### config.mk
export PLATFORM = asap7
export DESIGN_NAME = winograd_output_transform_acc
export DESIGN_NICKNAME = d
export VERILOG_FILES = /design/src/rtl/wino_pkg.sv /design/src/rtl/wino_at_1d.sv /design/src/rtl/winograd_output_transform_acc.sv
export SDC_FILE = /design/constraint.sdc
export NUM_CORES = 2
export LEC_CHECK = 0
export BUFFER_PORTS_ARGS = -buffer_cell BUFx2_ASAP7_75t_R
export CAP_MARGIN = 10
export CORE_MARGIN = 1
export CORE_UTILIZATION = 30
export CORNER = WC
export CTS_CLUSTER_SIZE = 30
export DETAILED_ROUTE_END_ITERATION = 6
export GPL_ROUTABILITY_DRIVEN = 0
export PLACE_DENSITY = 0.51
export SLEW_MARGIN = 20
export SYNTH_ARGS = -nofsm -noshare
export SYNTH_HDL_FRONTEND = slang
export SYNTH_HIERARCHICAL = 1
export SYNTH_MINIMUM_KEEP_SIZE = 0
export SYNTH_SLANG_ARGS = --single-unit
### constraint.sdc
# times in ps, capacitances in fF
create_clock -name clk -period 2560 [get_ports clk]
set_input_delay 768 -clock clk [delete_from_list [all_inputs] [get_ports clk]]
set_output_delay 768 -clock clk [all_outputs]
set_load 10 [all_outputs]
### src/rtl/wino_pkg.sv
// wino_pkg: shared constants, A^T coefficients and wide saturate/round helpers
package wino_pkg;
    localparam int TILE_IN  = 4;
    localparam int TILE_OUT = 2;
    localparam int MAXW     = 64;
    typedef logic signed [MAXW-1:0] wide_t;
    localparam logic signed [1:0] AT [TILE_OUT][TILE_IN] = '{
        '{2'sd1, 2'sd1, 2'sd1, 2'sd0},
        '{2'sd0, 2'sd1, -2'sd1, -2'sd1}
    };
    function automatic wide_t sat(input wide_t v, input int w);
        wide_t hi, lo;
        hi = (wide_t'(1) <<< (w - 1)) - wide_t'(1);
        lo = -hi - wide_t'(1);
        return v > hi ? hi : v < lo ? lo : v;
    endfunction
    // round half up before the arithmetic shift
    function automatic wide_t rshift_round(input wide_t v, input int sh);
        if (sh == 0) return v;
        return (v + (wide_t'(1) <<< (sh - 1))) >>> sh;
    endfunction
endpackage

### src/rtl/wino_at_1d.sv
// wino_at_1d: 1-D A^T transform, 4 inputs to (v0+v1+v2, v1-v2-v3) with 2 bits of growth
module wino_at_1d
    import wino_pkg::*;
#(
    parameter int IW = 32
) (
    input  logic signed [IW-1:0] v [TILE_IN],
    output logic signed [IW+1:0] y [TILE_OUT]
);
    always_comb begin
        for (int i = 0; i < TILE_OUT; i++) begin
            y[i] = '0;
            for (int j = 0; j < TILE_IN; j++)
                y[i] = AT[i][j] == 2'sd1 ? y[i] + (IW+2)'(v[j]) :
                       AT[i][j] == -2'sd1 ? y[i] - (IW+2)'(v[j]) : y[i];
        end
    end
endmodule

### src/rtl/winograd_output_transform_acc.sv
// winograd_output_transform_acc: accumulates 4x4 M tiles over channels, then
// computes Y = A^T*Macc*A with rounding shift, optional ReLU and saturation.
module winograd_output_transform_acc
    import wino_pkg::*;
#(
    parameter int W     = 16,
    parameter int ACC_W = 32,
    parameter int OW    = 16,
    parameter int SHIFT = 0
) (
    input  logic            clk,
    input  logic            rst,
    input  logic            in_valid,
    output logic            in_ready,
    input  logic            in_last,
    input  logic [16*W-1:0] in_m,
    input  logic            relu_en,
    output logic            out_valid,
    input  logic            out_ready,
    output logic [4*OW-1:0] out_y,
    output logic            acc_ovf
);
    localparam int TW = ACC_W + 2;
    localparam int YW = ACC_W + 4;

    logic signed [ACC_W-1:0] acc     [16];
    logic signed [ACC_W-1:0] acc_nxt [16];
    logic [15:0]             ovf;
    logic signed [W-1:0]     m_el;
    wide_t                   sum;
    wide_t                   rs;
    logic                    first, v1, relu1, in_fire, s1_load, s2_load;
    logic signed [ACC_W-1:0] col   [TILE_IN][TILE_IN];
    logic signed [TW-1:0]    t_col [TILE_IN][TILE_OUT];
    logic signed [TW-1:0]    t1    [TILE_OUT][TILE_IN];
    logic signed [YW-1:0]    y_row [TILE_OUT][TILE_OUT];
    logic [4*OW-1:0]         y_nxt;

    assign s2_load  = v1 && (!out_valid || out_ready);
    assign s1_load  = !v1 || s2_load;
    assign in_ready = s1_load;
    assign in_fire  = in_valid && in_ready;

    // the first tile of a sum replaces the stale accumulator contents
    always_comb begin
        m_el = '0;
        sum  = '0;
        ovf  = '0;
        for (int r = 0; r < 4; r++)
            for (int c = 0; c < 4; c++) begin
                m_el = signed'(in_m[(4*r+c)*W +: W]);
                sum = first ? wide_t'(m_el) : wide_t'(acc[4*r+c]) + wide_t'(m_el);
                acc_nxt[4*r+c] = ACC_W'(sat(sum, ACC_W));
                ovf[4*r+c] = sat(sum, ACC_W) != sum;
                col[c][r] = acc_nxt[4*r+c];
            end
    end

    genvar c, i;
    generate
        for (c = 0; c < TILE_IN; c++) begin : g_col
            wino_at_1d #(.IW(ACC_W)) u_col (.v(col[c]), .y(t_col[c]));
        end
        for (i = 0; i < TILE_OUT; i++) begin : g_row
            wino_at_1d #(.IW(TW)) u_row (.v(t1[i]), .y(y_row[i]));
        end
    endgenerate

    always_comb begin
        y_nxt = '0;
        rs    = '0;
        for (int r = 0; r < TILE_OUT; r++)
            for (int k = 0; k < TILE_OUT; k++) begin
                rs = rshift_round(wide_t'(y_row[r][k]), SHIFT);
                rs = relu1 && rs[MAXW-1] ? '0 : rs;
                y_nxt[(2*r+k)*OW +: OW] = OW'(sat(rs, OW));
            end
    end

    always_ff @(posedge clk) begin
        if (rst) begin
            first     <= 1'b1;
            v1        <= 1'b0;
            out_valid <= 1'b0;
            out_y     <= '0;
            acc_ovf   <= 1'b0;
            for (int k = 0; k < 16; k++) acc[k] <= '0;
        end else begin
            if (in_fire) begin
                acc_ovf <= acc_ovf | (|ovf);
                first   <= in_last;
                if (!in_last)
                    for (int k = 0; k < 16; k++) acc[k] <= acc_nxt[k];
            end
            if (s1_load) begin
                v1    <= in_fire && in_last;
                relu1 <= relu_en;
                for (int r = 0; r < TILE_OUT; r++)
                    for (int k = 0; k < TILE_IN; k++) t1[r][k] <= t_col[k][r];
            end
            if (s2_load) out_y <= y_nxt;
            if (!out_valid || out_ready) out_valid <= v1;
        end
    end
endmodule

[After elaboration in Yosys (flattened, before gate mapping)]
Memory sizes are Yosys's and may differ from the RTL's.
Cells that the tools add are included.
Word-level totals
  memories kept: 2
  output and inout bits: 67
  input bits: 262
  logic and storage cells: 220
  register bits after elaboration: 69
  memory bits (writable): 784
Memory list
  acc: depth 16, width 32, rd ports 16, clocked after memory_dff 0, write ports 16, RTL line winograd_output_transform_acc.sv:26  | logic signed [ACC_W-1:0] acc [16];
  t1: depth 2, width 136, rd ports 2, clocked after memory_dff 0, write ports 2, RTL line winograd_output_transform_acc.sv:35  | logic signed [TW-1:0] t1 [TILE_OUT][TILE_IN];
Operators by class
  multiplexer cells: 85
  bitwise logic cells: 18
  reduce and logical (&&, ||, !) cells: 13
  $add $sub $neg: 40
  equality and inequality tests: 16
  $lt $le $gt $ge: 40
Operators with widths (count)
  $mux 64: 52
  $gt 64x32->1 const B: 16
  $lt 64x32->1 const B: 16
  $ne 64x64->1: 16
  $add 32x16->33: 16
  $mux 32: 16
  $gt 64x16->1 const B: 4
  $lt 64x16->1 const B: 4
  $add 33x32->34: 4
  $sub 33x32->34: 4
  $add 32x32->33: 4
  $sub 32x32->33: 4
  $mux 16: 8
  $add 35x34->36: 2
  $sub 35x34->36: 2
  $add 34x34->35: 2
  $sub 34x34->35: 2
  $or 1x1->1: 17
  $reduce_or 16->1: 1
  $mux 1: 9
  $logic_and 1x1->1: 7
  $logic_not 1->1: 2
  $logic_or 1x1->1: 2
  $reduce_and 2->1: 1
  $not 1->1: 1

[Longest topological paths before layout]
  word-level depth: 9
  mapped depth: 30
  gate-level depth less buffers: 28

[Modules after synthesis]
The synthesis kept the hierarchy.
Modules (own cells, without submodules)
  winograd_output_transform_acc: seq. area each 248.735 sq um, instances 1, area each 1122.077 sq um, cells an instance 9911
  wino_at_1d at g_col[0].u_col ...: seq. area each 0.000 sq um, instances 4, area each 92.044 sq um, cells an instance 776
  wino_at_1d at g_row[0].u_row ...: seq. area each 0.000 sq um, instances 2, area each 96.957 sq um, cells an instance 835

[Worst setup path before layout]
No wires, ideal clock.
  path kind: input to register
  start: in in_m[50]
  end: mem t1[0][31] (netlist name)
  stages on the path: 27
  data arrival time: 2215.8 ps
  library setup time: 28.9 ps
  path buffers: 3
  path slack: 315.4 ps
  data required time: 2531.1 ps
  cell sequence: INVx1 -> OA211x2 -> OR5x1 -> AO21x1 -> AO21x1 -> AO32x1 -> OR3x1 -> AND2x2 -> AO21x1 -> NAND2x1 -> FAx1 -> NAND3x1 -> BUFx2 -> OA21x2 -> BUFx2 -> BUFx2 -> AND2x2 -> FAx1 -> XNOR2x2 -> OR4x1 -> OR3x1 -> OR4x1 -> AND2x2 -> OA211x2 -> XOR2x2 -> AND3x1 -> AO21x1
RTL lines
  start, declared: RTL line winograd_output_transform_acc.sv:16  | input logic [16*W-1:0] in_m,
  end, declared: RTL line winograd_output_transform_acc.sv:35

==> flow_summary.toml <==
[floorplanning]
num_rows = 277
chipWidth_um = 76.9
start_util = 0.301
die_h_um = 76.9
pin_count = 329
dieArea_um2 = 5920
core_area_um2 = 5600

[synthesis]
netlist_area_um2 = 1680
synthFlopType = "DFFHQNx1"
synthTopCellsByArea = "DFFHQNx1 (15%), XNOR2x2 (11%), AO21x1 (6.5%)"
ys_seq_area_frac = 0.148
yosysTopAreaCell = "DFFHQNx1"
yosysUniqueCellTypes = 53
synth_warnings = 38
async_flop_share = 0
synth-seq-cells = 853
avgSynthCellArea_um2 = 0.115
syn_nets = 15400
synth_top_area_share = 0.148
synth_common_cells = "INVx1 (1777), AO21x1 (1258), XNOR2x2 (1113)"
synthMostInstantiatedCell = "INVx1"
synthCells = 14700

[job]
drv_cap = 0

[finish]
drive_above_1_share = 0.371
fin_util = 0.307
antenna_cells = 0
fin_nets = 15000
synthToLayoutAreaGrowth_pct = 2.06

[power]
swShare = 0.450
clockPowerShare = 0.083
switchingPower_uw = 2100
peakVddDrop_mv = 1.67
p_leak_uw = 18.9
internal_power_uw = 2550
finalPower_uw = 4670
power_density_nw_per_um2 = 2720
pwr-share-seq = 0.104
pwr-share-comb = 0.813

[setup_path]
cp_slowest_cell = "FAx1"
crit_required_ps = 2689
cp_max_fo = 13
crit_path_start_kind = "input port"
crit_path_end_kind = "register"
regToRegSetupSlack_ps = 834
cpPeakStageDelay_ps = 185
arrival_ps = 2412
setup.worst_path.class = "in2reg"
cp_common_cell = "NOR2x1"

[clocking]
clockBufferDepth = 4
clkSinkCount = 853
cts_hold_buf = 0
cts_buffers = 70
clk_pin_slew_worst_paths_ps = 22
worst_skew_pair.late_latency_ps = 170
cts_setup_buffers = 0
cts_tree = "built"
root_buffer = "BUFx16f"
cts_resized = 0
htreeDepth = 3

[timing]
rsz0062_at_grt = "no"
worst-slew-pin-transition_ps = 254
finalClockSkew_ps = 22.0
min_period_ps = 2283
hold_ws_ps = 88.6
max_freq_mhz = 438
relSlewSlack = 0.206
fin_setup_tns_ps = 0
finalSetupViolCount = 0
period_share = 0.892
slew_viol_final = 0
hold_viol = 0

[place]
dp_hpwl_um = 44400
portBuffers = 328

[global_route]
grt_use_total = 0.104
grt_max_degree = 91
overflow = 0
grt_pass1_wl_um = 74900
grt_pass1_vias = 112000

[routing]
drt_iter0_markers = 3291
ant_nets = 0
via_per_inst = 8.90
drc = 0
routedWlPerCell_um = 3.55
vias = 136000
wl_um = 54000
first_pass_iters = 6

[min_path]
hp-class = "reg2reg"

[status]
status = "finished clean"
-- logic make-up (layout without fill, tap and decap cells) --
family | count (synthesis) | after routing | share of synthesized area
fa+ha+maj | 796 | 796 | 0.0801
buf+inv | 2717 | 2440 | 0.0877
flops | 853 | 853 | 0.148
xor+xnor | 1578 | 1578 | 0.151
simple gates | 4643 | 4643 | 0.252
compound gates | 4098 | 4098 | 0.282
-- per-stage QoR --
step                      area, µm²  worst slack (ps)  cells
final                          1720               277  15200
after global routing           1720               230  15200
after CTS                      1720               317  15200
after detailed placement       1680               129  15100
after global placement         1670               131  15100
after floorplan                1680               315  14700
-- critical path: cells and delay by family --
family / cells / cell delay, ps
buffers and inverters: 4 / 146
AND/OR/NAND/NOR: 10 / 561
XOR/XNOR: 2 / 106
adder cells (fa/ha/maj): 2 / 337
AO/OA/AOI/OAI: 11 / 486
-- flip-flops by register name, summed over array words and instances (netlist names) --
name / flops
acc: 512
acc_ovf: 1
first: 1
out_valid: 1
out_y: 64
relu1: 1
t1: 272
v1: 1
-- worst paths after layout --
kind	to	startpoint	depth (start not counted)
worst max-delay path	t1[0][31]	in_m[114]	29
worst min-delay path	acc[1][75]	acc[1][75]	1
worst max register to register	t1[0][31]	acc[0][226]	27
worst min register to register	acc[1][75]	acc[1][75]	1
-- final cells by class --
cell class	count	area, µm²
Fill cell	26400	3880
Inverter	1785	78.4
Tap cell	833	24.3
Clock inverter	23	3.02
Multi-Input combinational cell	11100	1290
Timing Repair Buffer	534	41.3
Clock buffer	98	35.4
Sequential cell	853	249
-- power by group through the flow --
stage                     sequential [µW]  combinational, µW  clock, µW
after global placement                494               3740          0
after global routing                  487               3930        405
after CTS                             483               3760        394
after detailed placement              494               3750          0
after floorplan                       478               3250          0
final                                 483               3790        390
-- placed cells by master, fill, tap and decap left out, types with 22 or more instances in the layout --
master    count
AND5x1       79
AND4x1      320
NAND3x1      52
OR4x1       199
AOI221x1     30
OA211x2     351
AOI21x1     138
BUFx2       486
AOI22x1      25
OA31x2      113
OAI21x1     265
BUFx3        22
AOI211x1     47
FAx1        417
AO21x1     1258
AO211x2      33
NOR3x1       33
AND2x2      786
OR2x2       578
XOR2x2      420
BUFx24       69
DFFHQNx1    852
XNOR2x1      45
OA222x2      33
INVx1      1771
AO32x1      257
OAI22x1     109
AO22x1      394
XNOR2x2    1113
BUFx5        24
OA22x2       60
NAND2x1     889
AO221x1     176
OR5x1        78
NOR2x1      503
OR3x1       414
OA21x2      749
MAJx2       379
AND3x1      705
-- layer usage --
| layer | vias to the layer above | track usage | wire length (µm) |
|---|---|---|---|
| M5 | 0 | 0.0149 | 1200 |
| M7 | - | 0 | 0 |
| M4 | 529 | 0.0303 | 5350 |
| M6 | 0 | 0 | 0 |
| M3 | 7371 | 0.203 | 25200 |
| M2 | 78500 | 0.258 | 22300 |
| M1 | 49300 | - | - |
(Power assumes the default switching activity.)
